[config.mk]
export PLATFORM = asap7
export DESIGN_NAME = alu_cdb_unit
export DESIGN_NICKNAME = d
export VERILOG_FILES = /design/src/rtl/alu_cdb_unit_pkg.sv /design/src/rtl/alu_cdb_unit_core.sv /design/src/rtl/alu_cdb_unit.sv
export SDC_FILE = /design/constraint.sdc
export NUM_CORES = 1
export LEC_CHECK = 0
export BUFFER_PORTS_ARGS = -buffer_cell BUFx2_ASAP7_75t_R
export CAP_MARGIN = 0
export CORE_MARGIN = 1.5
export CORE_UTILIZATION = 56
export CORNER = WC
export CTS_CLUSTER_DIAMETER = 50
export CTS_CLUSTER_SIZE = 24
export DETAILED_ROUTE_END_ITERATION = 10
export PLACE_DENSITY = 0.81
export REMOVE_ABC_BUFFERS = 1
export SYNTH_ARGS = -nofsm -noshare
export SYNTH_HDL_FRONTEND = slang
export SYNTH_SLANG_ARGS = --single-unit
export TNS_END_PERCENT = 100
[constraint.sdc]
# times in ps, capacitances in fF
create_clock -name clk_in -period 1010 [get_ports clk_in]
set_input_delay 151.5 -clock clk_in [delete_from_list [all_inputs] [get_ports clk_in]]
set_output_delay 151.5 -clock clk_in [all_outputs]
set_load 3 [all_outputs]
[src/rtl/alu_cdb_unit_pkg.sv]
// Shared opcodes, widths and the buffered result record for the ALU/CDB execution unit.
// Opcode numbering follows the OP_* list used by the RS and decoder.
package alu_cdb_unit_pkg;

  localparam int RLEN          = 32;
  localparam int RBID          = 4;
  localparam int ALU_BUF_DEPTH = 2;

  localparam logic [5:0] OP_LUI   = 6'd1;
  localparam logic [5:0] OP_AUIPC = 6'd2;
  localparam logic [5:0] OP_JAL   = 6'd3;
  localparam logic [5:0] OP_JALR  = 6'd4;
  localparam logic [5:0] OP_BEQ   = 6'd5;
  localparam logic [5:0] OP_BNE   = 6'd6;
  localparam logic [5:0] OP_BLT   = 6'd7;
  localparam logic [5:0] OP_BGE   = 6'd8;
  localparam logic [5:0] OP_BLTU  = 6'd9;
  localparam logic [5:0] OP_BGEU  = 6'd10;
  localparam logic [5:0] OP_ADDI  = 6'd19;
  localparam logic [5:0] OP_SLTI  = 6'd20;
  localparam logic [5:0] OP_SLTIU = 6'd21;
  localparam logic [5:0] OP_XORI  = 6'd22;
  localparam logic [5:0] OP_ORI   = 6'd23;
  localparam logic [5:0] OP_ANDI  = 6'd24;
  localparam logic [5:0] OP_SLLI  = 6'd25;
  localparam logic [5:0] OP_SRLI  = 6'd26;
  localparam logic [5:0] OP_SRAI  = 6'd27;
  localparam logic [5:0] OP_ADD   = 6'd28;
  localparam logic [5:0] OP_SUB   = 6'd29;
  localparam logic [5:0] OP_SLL   = 6'd30;
  localparam logic [5:0] OP_SLT   = 6'd31;
  localparam logic [5:0] OP_SLTU  = 6'd32;
  localparam logic [5:0] OP_XOR   = 6'd33;
  localparam logic [5:0] OP_SRL   = 6'd34;
  localparam logic [5:0] OP_SRA   = 6'd35;
  localparam logic [5:0] OP_OR    = 6'd36;
  localparam logic [5:0] OP_AND   = 6'd37;

  typedef struct packed {
    logic [RLEN-1:0] val;
    logic            jump;
    logic [RLEN-1:0] npc;
  } result_t;

endpackage

[src/rtl/alu_cdb_unit_core.sv]
// Combinational integer/branch datapath: one op in, rd value plus next-PC/jump out.
// Unknown opcodes produce val=0, jump=0 so the ROB entry still completes.
module alu_cdb_unit_core
  import alu_cdb_unit_pkg::*;
(
  input  logic [5:0]      op,
  input  logic [RLEN-1:0] rs1,
  input  logic [RLEN-1:0] rs2,
  input  logic [RLEN-1:0] imm,
  input  logic [RLEN-1:0] pc,
  output result_t         res
);

  logic [4:0]      shamt;
  logic [RLEN-1:0] pc_seq;
  logic            taken;

  assign shamt  = rs2[4:0];
  assign pc_seq = pc + 32'd4;

  always_comb begin
    res.val  = '0;
    res.jump = 1'b0;
    res.npc  = pc_seq;
    taken    = 1'b0;
    case (op)
      OP_ADD, OP_ADDI:   res.val = rs1 + rs2;
      OP_SUB:            res.val = rs1 - rs2;
      OP_XOR, OP_XORI:   res.val = rs1 ^ rs2;
      OP_OR, OP_ORI:     res.val = rs1 | rs2;
      OP_AND, OP_ANDI:   res.val = rs1 & rs2;
      OP_SLL, OP_SLLI:   res.val = rs1 << shamt;
      OP_SRL, OP_SRLI:   res.val = rs1 >> shamt;
      OP_SRA, OP_SRAI:   res.val = $unsigned($signed(rs1) >>> shamt);
      OP_SLT, OP_SLTI:   res.val = {31'd0, $signed(rs1) < $signed(rs2)};
      OP_SLTU, OP_SLTIU: res.val = {31'd0, rs1 < rs2};
      OP_LUI:            res.val = imm;
      OP_AUIPC:          res.val = pc + imm;
      OP_JAL: begin
        res.val  = pc_seq;
        res.jump = 1'b1;
        res.npc  = pc + imm;
      end
      OP_JALR: begin
        res.val  = pc_seq;
        res.jump = 1'b1;
        res.npc  = (rs1 + imm) & ~32'd1;
      end
      OP_BEQ, OP_BNE, OP_BLT, OP_BGE, OP_BLTU, OP_BGEU: begin
        case (op)
          OP_BEQ:  taken = (rs1 == rs2);
          OP_BNE:  taken = (rs1 != rs2);
          OP_BLT:  taken = ($signed(rs1) < $signed(rs2));
          OP_BGE:  taken = ($signed(rs1) >= $signed(rs2));
          OP_BLTU: taken = (rs1 < rs2);
          default: taken = (rs1 >= rs2);
        endcase
        res.jump = taken;
        res.npc  = taken ? (pc + imm) : pc_seq;
      end
      default: ;
    endcase
  end

endmodule

[src/rtl/alu_cdb_unit.sv]
// ALU execution unit: accepts RS ops, buffers results in a small FIFO and broadcasts the
// head on the CDB under arbiter grant. Rollback flushes the buffer; rdy_in low freezes it.
module alu_cdb_unit
  import alu_cdb_unit_pkg::*;
#(
  parameter int BUF_DEPTH   = ALU_BUF_DEPTH,
  parameter int TAG_W       = RBID,
  parameter bit CHECK_ISSUE = 1'b1
) (
  input  logic             clk_in,
  input  logic             rst_n_in,
  input  logic             rdy_in,
  input  logic             rollback_in,
  input  logic             flag_alu,
  input  logic [5:0]       op_alu,
  input  logic [31:0]      rs1_alu,
  input  logic [31:0]      rs2_alu,
  input  logic [31:0]      imm_alu,
  input  logic [31:0]      pc_alu,
  input  logic [TAG_W-1:0] rob_alu,
  output logic             alu_ready,
  input  logic             cdb_grant_in,
  output logic             cdb_valid,
  output logic [TAG_W-1:0] cdb_rob,
  output logic [31:0]      cdb_val,
  output logic             cdb_jump,
  output logic [31:0]      cdb_pc
);

  localparam int               PTR_W   = $clog2(BUF_DEPTH);
  localparam logic [PTR_W:0]   DEPTH_C = BUF_DEPTH[PTR_W:0];

  result_t          core_res;
  result_t          res_q [BUF_DEPTH];
  logic [TAG_W-1:0] tag_q [BUF_DEPTH];
  logic [PTR_W-1:0] rd_ptr, wr_ptr;
  logic [PTR_W:0]   count;
  logic             push, pop, non_empty;

  alu_cdb_unit_core u_core (
    .op  (op_alu),
    .rs1 (rs1_alu),
    .rs2 (rs2_alu),
    .imm (imm_alu),
    .pc  (pc_alu),
    .res (core_res)
  );

  assign non_empty = (count != '0);
  assign alu_ready = rdy_in & (count < DEPTH_C);
  assign cdb_valid = rdy_in & non_empty;
  assign push      = flag_alu & alu_ready & ~rollback_in;
  assign pop       = cdb_valid & cdb_grant_in & ~rollback_in;

  // Head fields read as zero when empty so stale entries never leak onto the bus.
  assign cdb_rob  = non_empty ? tag_q[rd_ptr]      : '0;
  assign cdb_val  = non_empty ? res_q[rd_ptr].val  : '0;
  assign cdb_jump = non_empty ? res_q[rd_ptr].jump : 1'b0;
  assign cdb_pc   = non_empty ? res_q[rd_ptr].npc  : '0;

  always_ff @(posedge clk_in or negedge rst_n_in) begin
    if (!rst_n_in) begin
      rd_ptr <= '0;
      wr_ptr <= '0;
      count  <= '0;
    end else if (rollback_in) begin
      rd_ptr <= '0;
      wr_ptr <= '0;
      count  <= '0;
    end else begin
      if (push) wr_ptr <= wr_ptr + PTR_W'(1);
      if (pop)  rd_ptr <= rd_ptr + PTR_W'(1);
      if (push && !pop)      count <= count + (PTR_W+1)'(1);
      else if (!push && pop) count <= count - (PTR_W+1)'(1);
    end
  end

  always_ff @(posedge clk_in) begin
    if (push) begin
      res_q[wr_ptr] <= core_res;
      tag_q[wr_ptr] <= rob_alu;
    end
  end

  // The RS is expected to hold off while the unit is full.
  assert property (@(posedge clk_in) disable iff (!rst_n_in)
    !(CHECK_ISSUE && flag_alu && rdy_in && !rollback_in && !alu_ready));

endmodule

Yosys cells after proc, flatten, opt, wreduce, memory -nomap -nowiden
Memory sizes are Yosys's and may differ from the RTL's.
Index checks and enable logic that the tools add are counted.

cells by class
  bitwise gates (word level) = 10
  equal/unequal tests = 31
  mux-type cells = 18
  reduce and logical (&&, ||, !) cells = 19
  shift operators = 3
  order comparisons = 5
  add/subtract/negate cells = 9

operators with widths
  kind                   count
  $pmux 32 s13           1
  $pmux 33 s3            1
  $add 32x32->32         3
  $mux 32                3
  $eq 6x5->1 const B     13
  $ge 32x32->1           2
  $lt 32x32->1           2
  $eq 6x6->1 const B     6
  $add 32x3->32 const B  1
  $and 32x32->32         1
  $eq 32x32->1           1
  $ne 32x32->1           1
  $or 32x32->32          1
  $shl 32x5->32          1
  $shr 32x5->32          1
  $sshr 32x5->32         1
  $sub 32x32->32         1
  $xor 32x32->32         1
  $eq 6x3->1 const B     4
  $reduce_or 2->1        10
  $eq 6x4->1 const B     3
  $eq 6x2->1 const B     2
  $mux 1                 8
  $and 1x1->1            6
  14 further kinds       21

storage, ports and cells
  RAM bits = 138
  register bits = 4
  memories kept = 2
  logic and storage cells = 100

memories
  name   words  width  rd ports  clocked after memory_dff  wr ports  line                RTL
  res_q  2      65     1         0                         1         alu_cdb_unit.sv:34  result_t res_q [BUF_DEPTH];
  tag_q  2      4      1         0                         1         alu_cdb_unit.sv:35  logic [TAG_W-1:0] tag_q [BUF_DEPTH];

Longest topological paths before layout
Gate-level depths: netlist of the first run.

  depth in word-level cells = 9
  gate-level depth with buffers = 22

Hierarchy
A second synthesis of the first run with hierarchy kept.

second synthesis, totals
  cell total of the unflattened synthesis = 2988
  area total of the unflattened synthesis = 327.583 µm²

by module, submodules not included
  module             sequential area each (µm²)  times used  cells an instance  area an instance (µm²)
  alu_cdb_unit_core  0.000                       1           2092               220.683
  alu_cdb_unit       41.757                      1           896                106.901

Worst setup path after synthesis of the first run
Ideal clock, no wire load.

  kind = input-to-reg
  start point = in rs2_alu[3]
  end point = mem res_q[0][3] (netlist name)
  stages on the path = 21
  buffers on the path = 2
  data arrival time = 1083.6 ps
  setup slack = -101.9 ps
  required time = 981.7 ps
  cells stage by stage = BUFx2 XNOR2x2 OA21x2 OA31x2 AOI221x1 OA211x2 OA211x2 OR2x2 OR3x1 OA211x2 MAJx2 FAx1 INVx1 OR4x1 AND3x1 OA211x2 OA21x2 OAI21x1 BUFx2 AO222x2 OA21x2

on the way
  longest elaborated chain between the ends = 5
  elaborated cells on any way between the ends = 10

ends and longest elaborated chain
  what                                  line                     RTL
  start, declared                       alu_cdb_unit.sv:17       input logic [31:0] rs2_alu,
  $ge 32x32->1 (tied with other cells)  alu_cdb_unit_core.sv:56  default: taken = (rs1 >= rs2);
  $pmux 1 s5 (*)                        alu_cdb_unit_core.sv:50  case (op)
  $mux 1 (*)                            alu_cdb_unit_core.sv:26  case (op)
  $mux 32 (*)                           alu_cdb_unit_core.sv:59  res.npc = taken ? (pc + imm) : pc_seq;
  $pmux 33 s3 (*)                       alu_cdb_unit_core.sv:26
  end, declared                         alu_cdb_unit.sv:34

Mark *: on every way between the ends. The rest lies on a longest branch, timed or not. The select of a mux whose other input is x is not followed.

Worst setup path in the final report of the first run
  start point = in rs2_alu[3]
  end point = mem res_q[1][26] (netlist name)

The elaborated chain is that of the path after synthesis.

==> impl_metrics.tcl, run 1 <==
set metrics [dict create \
    finalCriticalPeriod_ps 1010 \
    final_core_util_pct 60.1 \
    post-place-ws_ps -129 \
    route.detailed.drc 0 \
    async_flop_share_pct 2.82 \
    grt_pass1_vias 26212 \
    dp_cells 3176 \
    vdd_ir_drop_max_mv 1.24 \
    ys_types 45 \
    crit_required_ps 1115 \
    core-area_um2 580 \
    antenna_cells 0 \
    synth_fa_ha_area_share_pct 4.72 \
    drv_slew 0 \
    critPathLaunchType "input port" \
    p_leak_nw 4010 \
    num-fill-cells 2964 \
    m3_length_um 4770 \
    synthSimpleGateAreaFrac_pct 23.8 \
    crit_path_cell_trace "BUFx12f -> XNOR2x2 -> OA21x2 -> OA31x2 -> AOI221x1 -> OA211x2 -> OA211x2 -> OR2x2 -> OR3x1 -> OA211x2 -> MAJx2 -> FAx1 -> INVx1 -> OR4x1 -> AND3x1 -> OA211x2 -> OA21x2 -> OA21x2 -> BUFx6f -> AO222x2 -> OA21x2" \
    clk_transition_reported_paths_ps 21 \
    max_freq_mhz 990 \
    grt_remaining_overflow 0 \
    grt_start_max_net_pins 91 \
    yosysWarnings 1 \
    synth_comb_area_leader "compound AO/OA/AOI/OAI gates" \
    final-hold-violation-count 0 \
    grt_pass1_wl_um 14900 \
    wl_per_cell_um 3.22 \
    drtIter0Drc 1001 \
    grt-busiest-layer "M2" \
    m2_usage_pct 34.6 \
    num-nets-final 3176 \
    syn_to_final_growth_pct 6.37 \
    r2r-end "res_q[0][62]" \
    cts_sinks 142 \
    ff_latch_area_um2 41.8 \
    min_period_over_period_pct 100 \
    max_slew_margin_pct 9.19 \
    wl_m2_um 2990 \
    rr_worst_depth 6 \
    hpwl_um 8100 \
    routed_wl_um 10400 \
    ys.flop_type "DFFHQNx1" \
    setup_viol 2 \
    place.gp.congestion 0.694 \
    ys_ff_latch 142 \
    rsz0062_at_grt "yes" \
    die_area_um2 739 \
    crit_type "in -> reg" \
    cp-end-kind "flop" \
    syn-mean-instance-area_um2 0.113 \
    synth-compound-area-share_pct 38.1 \
    drive_gt1_share_pct 51.8 \
    htree_levels 4 \
    synth_area_um2 328 \
    die_x_um 27.2 \
    io_pins 215 \
    multiInputGateArea_um2 254 \
    drtPass1Iterations 5 \
    whs_ps 18.7 \
    critPathMaxStageDelay_ps 68 \
    cts_tree "done" \
    fin_ws_ps -0.326 \
    yosysMostFrequentCell "BUFx2" \
    outcome "finished with violations" \
    worst_pin_slew_ps 291 \
    rows 89 \
    crit_family "compound AO/OA/AOI/OAI gates" \
    cts.path.max_buffers 2 \
    cp.depth 21 \
    cp_max_fo 7 \
    crit_slowest_cell "AO222x2" \
    crit_arrival_ps 1115 \
    clk_latency_ps 146 \
    rrSetupSlack_ps 396 \
    netlist_instances 2909 \
    cts_buffers 17 \
    die_y_um 27.2 \
    grt_util_m3_pct 31.3 \
    synth_area_leaders "DFFHQNx1 12%, OA211x2 7.7%, BUFx2 6.9%" \
    synthTopCellsByCount "311 x BUFx2, 253 x NAND2x1, 240 x AO21x1" \
    critPathBufInv 3 \
    hold_class "in -> async" \
    portBuffers 214 \
    track_usage_pct 16.2 \
    violations "setup timing" \
    finClkSkew_ps 40.5 \
    viasPerCell 9.41 \
    start_util_pct 56.5 \
    ant_nets 0 \
    p_per_area_nw_per_um2 2330 \
    total_power_w 0.000813 \
    route.m4.wl_um 1980 \
    synth_top_area_share_pct 12.3 \
    synth_top_area_cell "DFFHQNx1" \
    synth_xor_area_share_pct 11.0 \
    vias 30236 \
    seq_area_frac_synth_pct 12.7 \
    r2r_start "count[1]" \
    maxCapViolations 0 \
    cts.root.buffer_cell "BUFx8" \
    fin_cells 3214 \
    grt_util_m4_pct 6.85 \
]
[layout make-up]
class,count,share of cell area (%)
Multi-Input combinational cell,2265,73.0
Sequential cell,142,12.0
Timing Repair Buffer,415,9.16
Inverter,180,2.29
Clock buffer,23,1.92
Tap cell,178,1.49
Clock inverter,7,0.163
Tie cell,4,0.0502
[through the flow]
| step | TNS [ps] | cell area [um2] |
|---|---|---|
| final | -0.576 | 349 |
| after global routing | -49.1 | 349 |
| after CTS | 0 | 348 |
| after detailed placement | -7340 | 340 |
| after global placement | -7061 | 340 |
| after floorplan | -27588 | 304 |
[worst register-to-register path: cells and delay by family, from the launching register on]
family | cells | stage delay, ps
AOI/OAI and AO/OA | 1 | 28
DFF | 1 | 124
buffers and inverters | 2 | 136
and+or+nand+nor | 3 | 262
[sequential cells by signal, summed over array words and instances, names as in the netlist]
signal,cells
tag_q,8
rd_ptr,1
res_q,130
count,2
wr_ptr,1
[how the worst max path moves through the flow]
stage	start	endpoint	slack, ps
after floorplan	rs2_alu[2]	res_q[0][11]	-351
after global placement	rs2_alu[0]	res_q[1][8]	-123
after detailed placement	rs2_alu[0]	res_q[1][8]	-129
after CTS	rs2_alu[3]	res_q[1][10]	0.3
after global routing	rs1_alu[8]	res_q[1][26]	-11
final	rs2_alu[3]	res_q[1][26]	-0.3
[report_power, final]
group | internal, W | switching (W)
clock | 0.000117 | 0.0000612
combinational | 0.000209 | 0.000196
sequential | 0.000204 | 0.0000218
total | 0.000530 | 0.000279
[cell families (layout without fill, tap and decap cells)]
family / after synthesis / after routing
buf+inv: 501 / 625
fa+ha+maj: 114 / 114
compound gates: 1057 / 1057
simple gates: 870 / 870
xor+xnor: 224 / 224
flops: 142 / 142
other cells: 1 / 4
[per-layer routing]
layer	share of wire (%)	up-vias
M6	0.14	2
M3	46	3296
M1	-	10605
M7	0.14	-
M2	29	15861
M4	19	458
M5	5.6	14
[what timing repair did]
item                                    in CTS  in global routing
endpoints found under the hold margin        0                  4
endpoints found under the setup margin      29                 46
gates cloned                                 1                  1
setup buffers                                2                  4
resized for setup                            9                  6
pin swaps                                   11                 15
hold buffers                                 0                  1
[cell usage in the layout, fill, tap and decap left out, types with 26 or more instances in the layout]
master and instances:
INVx1 174, XNOR2x2 96, NOR2x1 80, MAJx2 107, AND3x1 75, AO221x1 63
DFFHQNx1 138, BUFx2 379, OAI21x1 47, AND4x1 39, OA21x2 205, AO21x1 240
OR3x1 88, AOI21x1 86, AO222x2 27, OA211x2 217, AND2x2 205, AOI22x1 26
NAND2x1 253, XOR2x2 126, OR2x2 85
Note: power is estimated with default switching activity, not from simulation.
==> run 2: changes to the inputs <==
- CORE_MARGIN: 1.5 -> unset
==> run 2 against run 1 <==
- setup slack worse by 2.4 ps
- global-route usage up 1.3 points
- clock skew is 28 ps lower
- die area down 7.2%
- critical endpoint is now res_q[0][17]
- flip-flop and latch count stayed put
- final cell count shrank 0.28%
- clock power up 11%
- cell area barely moved
- combinational power about the same
- sequential share of layout area is essentially flat
- the run still ends with setup timing unresolved
==> impl_metrics.tcl, run 2 (same netlist as run 1, synthesis figures left out) <==
set metrics [dict create \
    outcome "finished with violations" \
    violations "setup timing" \
    p_leak_nw 4020 \
    io_pins 215 \
    worstSetupStartpoint "rs1_alu[3]" \
    p_per_area_nw_per_um2 2380 \
    drv_slew 0 \
    rows 89 \
    grt_pass1_vias 26249 \
    crit_arrival_ps 1113 \
    die_x_um 26.2 \
    num-nets-final 3166 \
    cts_tree "done" \
    m3_length_um 4700 \
    critPathBufInv 3 \
    final-hold-violation-count 0 \
    wl_per_cell_um 3.19 \
    antenna_cells 0 \
    critPathMaxStageDelay_ps 71 \
    ff_latch_area_um2 41.8 \
    final_common_cell "BUFx2" \
    critPathLaunchType "input port" \
    finalCriticalPeriod_ps 1013 \
    vias 29988 \
    place.gp.congestion 0.678 \
    multiInputGateArea_um2 254 \
    largestRegisters "res_q (130), tag_q (8), count (2)" \
    drtIter0Drc 989 \
    core-area_um2 580 \
    top_register "res_q" \
    hold_class "in -> async" \
    clk_latency_ps 122 \
    fin_ws_ps -2.74 \
    min_period_over_period_pct 100 \
    drive_gt1_share_pct 51.7 \
    clk_transition_reported_paths_ps 20 \
    rsz0062_at_grt "yes" \
    placed_area_um2 340 \
    crit_type "in -> reg" \
    cts_buffers 17 \
    ant_nets 0 \
    crit_path_cell_trace "BUFx6f -> XNOR2x2 -> OA21x2 -> OA31x2 -> AOI221x1 -> OA211x2 -> OA211x2 -> OR2x2 -> OR3x1 -> OA211x2 -> MAJx2 -> FAx1 -> INVx1 -> OR4x1 -> AND3x1 -> OA211x2 -> OA21x2 -> OA21x2 -> BUFx12f -> AO222x2 -> OA21x2" \
    viasPerCell 9.36 \
    die_area_um2 686 \
    cts_sinks 142 \
    start_util_pct 56.5 \
    cts.path.max_buffers 2 \
    worst_pin_slew_ps 281 \
    track_usage_pct 17.5 \
    fin_area_um2 349 \
    vdd_ir_drop_max_mv 1.34 \
    wl_m2_um 3000 \
    num-fill-cells 2954 \
    grt_start_max_net_pins 86 \
    post-place-ws_ps -115 \
    r2r_start "count[1]" \
    grt_remaining_overflow 0 \
    mostFrequentLayoutCells "369 x BUFx2, 253 x NAND2x1, 240 x AO21x1" \
    crit_slowest_cell "AO222x2" \
    route.m4.wl_um 1960 \
    cp_max_fo 18 \
    route.detailed.drc 0 \
    cp-end-kind "flop" \
    htree_levels 4 \
    portBuffers 214 \
    setup_viol 13 \
    syn_to_final_growth_pct 6.45 \
    hpwl_um 8020 \
    largest_reg_flops 130 \
    cts.root.buffer_cell "BUFx8" \
    r2r-end "res_q[1][22]" \
    max_freq_mhz 987 \
    die_y_um 26.2 \
    finClkSkew_ps 12.1 \
    maxCapViolations 0 \
    rrSetupSlack_ps 452 \
    drtPass1Iterations 5 \
    routed_wl_um 10200 \
    rr_worst_depth 6 \
    max_slew_margin_pct 12.2 \
    crit_family "compound AO/OA/AOI/OAI gates" \
    grt_pass1_wl_um 14800 \
    crit_required_ps 1110 \
]
## run 2: cell types whose count changed in the layout (fill, tap and decap cells not counted)
cell,previous run,this run
INVx6,0,3
INVx3,6,2
BUFx5,10,11
BUFx2,379,369
BUFx4f,3,2
BUFx24,2,4
BUFx6f,8,7
BUFx10,1,2
## run 2: routing by layer
layer | vias up | global-route usage (%) | part of all wire, %
M1 | 10587 | - | -
M2 | 15758 | 38.6 | 29
M3 | 3210 | 33.5 | 46
M4 | 423 | 7.49 | 19
M5 | 10 | 6.01 | 5.5
M6 | 0 | 0.0276 | 0.17
M7 | - | 0 | 0
## run 2: worst register-to-register path, delay by kind of cell, from the launching register on
| kind | cells | stage delay (ps) |
|---|---|---|
| simple gates | 2 | 168 |
| buf+inv | 2 | 138 |
| flops | 1 | 125 |
| compound gates | 2 | 101 |
## run 2: report_power, final
group	internal [W]	switching [W]
Clock	0.000132	0.0000642
Sequential	0.000204	0.0000214
Combinational	0.000209	0.000197
## run 2: stage by stage
step	power, W	util (%)	hold slack [ps]	TNS (ps)	std cells
after floorplan	0.000542	-	75.0	-27588	2591
after global placement	0.000623	58.6	77.1	-6381	3169
after detailed placement	0.000629	58.6	77.5	-6542	3169
after CTS	0.000825	60.0	14.1	-1.60	3201
after global routing	0.000852	60.1	15.4	-86.9	3205
final	0.000831	60.1	20.3	-9.05	3205
## run 2: layout make-up
type | instances | share of cell area, %
Tie cell | 4 | 0.0502
Clock buffer | 25 | 2.19
Timing Repair Buffer | 405 | 8.94
Inverter | 180 | 2.29
Multi-Input combinational cell | 2265 | 72.9
Tap cell | 178 | 1.49
Clock inverter | 6 | 0.180
Sequential cell | 142 | 12.0
## run 2: what timing repair did
action,4_1_cts,5_1_grt
setup buffers,1,4
pin swaps,0,3
resized for setup,1,11
hold buffers,0,0
setup endpoints to repair,22,50
## run 2: worst max-delay path by stage
stage | end | slack [ps] | depth (start not counted)
after floorplan | res_q[0][11] | -351 | 19
after CTS | res_q[0][17] | -1 | 21
after detailed placement | res_q[1][23] | -115 | 21
after global placement | res_q[0][24] | -112 | 21
after global routing | res_q[0][17] | -7 | 21
final | res_q[0][17] | -3 | 21
==> run 3: changes to the inputs <==
- GPL_TIMING_DRIVEN: unset -> 0
==> run 3 against run 2 <==
- the run still ends with setup timing unresolved
- setup slack worse by 29 ps
- die area unchanged
- flip-flop and latch count unchanged
- register-to-register slack worse by 140 ps
- fmax down 2.8%
- global-route usage down 0.25 points
- total power about the same
- sequential share of layout area down 0.26 points
- final cell count down 0.90%
- first-iteration DRC count down 8.3%
==> impl_metrics.tcl, run 3 (same netlist as run 1, synthesis figures left out) <==
set metrics [dict create \
    max_slew_margin_pct 3.83 \
    die_area_um2 686 \
    max_freq_mhz 960 \
    final_common_cell "NAND2x1" \
    p_per_area_nw_per_um2 2330 \
    maxCapViolations 0 \
    grt_start_max_net_pins 66 \
    grt_pass1_vias 25918 \
    core-area_um2 580 \
    largest_reg_flops 130 \
    routed_wl_um 10200 \
    cts_sinks 142 \
    hold_class "in -> async" \
    start_util_pct 56.5 \
    rr_worst_depth 13 \
    fin_ws_ps -31.6 \
    portBuffers 214 \
    min_period_over_period_pct 103 \
    hpwl_um 7680 \
    outcome "finished with violations" \
    antenna_cells 0 \
    die_y_um 26.2 \
    cp_max_fo 9 \
    dp_cells 3063 \
    worst_pin_slew_ps 308 \
    vdd_ir_drop_max_mv 1.29 \
    die_x_um 26.2 \
    ctsHoldBuffers 0 \
    crit_required_ps 1108 \
    finClkSkew_ps 15.8 \
    cts_tree "done" \
    cts.root.buffer_cell "BUFx8" \
    final_core_util_pct 61.5 \
    r2r_start "count[1]" \
    io_pins 215 \
    clk_latency_ps 123 \
    drtPass1Iterations 4 \
    cp-end-kind "flop" \
    drv_slew 0 \
    critPathLaunchType "input port" \
    final-hold-violation-count 0 \
    violations "setup timing" \
    vias 30037 \
    cts_buffers 17 \
    grt_pass1_wl_um 14700 \
    totalNegativeSetupSlack_ps -801 \
    mostFrequentLayoutCells "253 x NAND2x1, 250 x BUFx2, 239 x AO21x1" \
    crit_arrival_ps 1140 \
    num-nets-final 3136 \
    clk_transition_reported_paths_ps 19 \
    top_register "res_q" \
    cts.path.max_buffers 2 \
    route.detailed.drc 0 \
    rsz0062_at_grt "yes" \
    ant_nets 0 \
    rows 89 \
    largestRegisters "res_q (130), tag_q (8), count (2)" \
    crit_type "in -> reg" \
    drtIter0Drc 907 \
    grt_remaining_overflow 0 \
    drive_gt1_share_pct 51.7 \
    whs_ps 19.0 \
    place.gp.congestion 0.658 \
    r2r-end "res_q[0][29]" \
    setup_viol 53 \
    viasPerCell 9.46 \
    fin_cells 3176 \
    track_usage_pct 17.2 \
    htree_levels 4 \
    wl_per_cell_um 3.21 \
    rrSetupSlack_ps 317 \
    p_leak_nw 4380 \
    syn_to_final_growth_pct 8.82 \
    finalCriticalPeriod_ps 1042 \
]
## run 3: cell count changes in the layout (fill, tap and decap cells not counted), moves of 5 or more
cell,delta
BUFx12f,+10
BUFx2,-119
BUFx4,+5
BUFx5,-11
BUFx6f,+74
INVx1,-10
## run 3: how the worst max path moves through the flow
stage,depth (start not counted),endpoint,startpoint,slack (ps)
4_1_cts,22,res_q[0][26],rs2_alu[3],-23
3_3_place_gp,20,res_q[0][11],rs2_alu[2],-881
6_report,20,res_q[0][26],rs2_alu[9],-32
2_1_floorplan,19,res_q[0][11],rs2_alu[2],-351
3_5_place_dp,21,res_q[0][11],rs2_alu[4],-405
5_1_grt,20,res_q[0][13],rs2_alu[9],-44
## run 3: what timing repair did
| action | CTS | global route |
|---|---|---|
| pin swaps | 47 | 52 |
| endpoints found under the setup margin | 70 | 64 |
| gates resized for setup | 89 | 36 |
| setup buffers | 32 | 36 |
| gates cloned | 15 | 1 |
## run 3: final cells by class
cell class                 count  area (um2)
sequential                   142        41.8
multi-input combinational   2268         255
clock buffer                  25        7.38
clock inverter                 7       0.860
timing repair inverter         2       0.233
inverter                     180        9.29
fill                        2812         223
timing repair buffer         370        36.9
tie                            4       0.175
tap                          178        5.19
## run 3: per-stage QoR
step                      worst slack, ps  power, W  cell area [um2]
final                               -31.6  0.000831              357
after floorplan                      -351  0.000542              304
after global placement               -881  0.000618              325
after CTS                           -23.3  0.000823              354
after global routing                -43.6  0.000852              357
after detailed placement             -405  0.000626              339
## run 3: worst max-delay path, cell delays in order
cell	delay [ps]
BUFx2	46
XOR2x2	60
OR3x1	46
OR3x1	45
OA211x2	58
OA211x2	60
OR2x2	42
OR3x1	44
OA211x2	57
MAJx2	49
FAx1	45
INVx1	31
OR4x1	61
AND3x1	27
OA211x2	57
OA21x2	37
BUFx6f	33
OA21x2	66
AO222x2	76
OA21x2	38
## run 3: where the power goes
part           total, W  switching, W  internal (W)
Combinational  0.000414      0.000197      0.000213
Sequential     0.000226     0.0000214      0.000204
Clock          0.000191     0.0000650      0.000126
## run 3: metal layers
metal	track usage (%)	vias up	routed length, um
M6	0	2	17
M7	0.181	-	11
M2	36.6	15800	2880
M4	7.06	517	1890
M1	-	10532	-
M3	33.3	3166	4700
M5	7.41	20	682
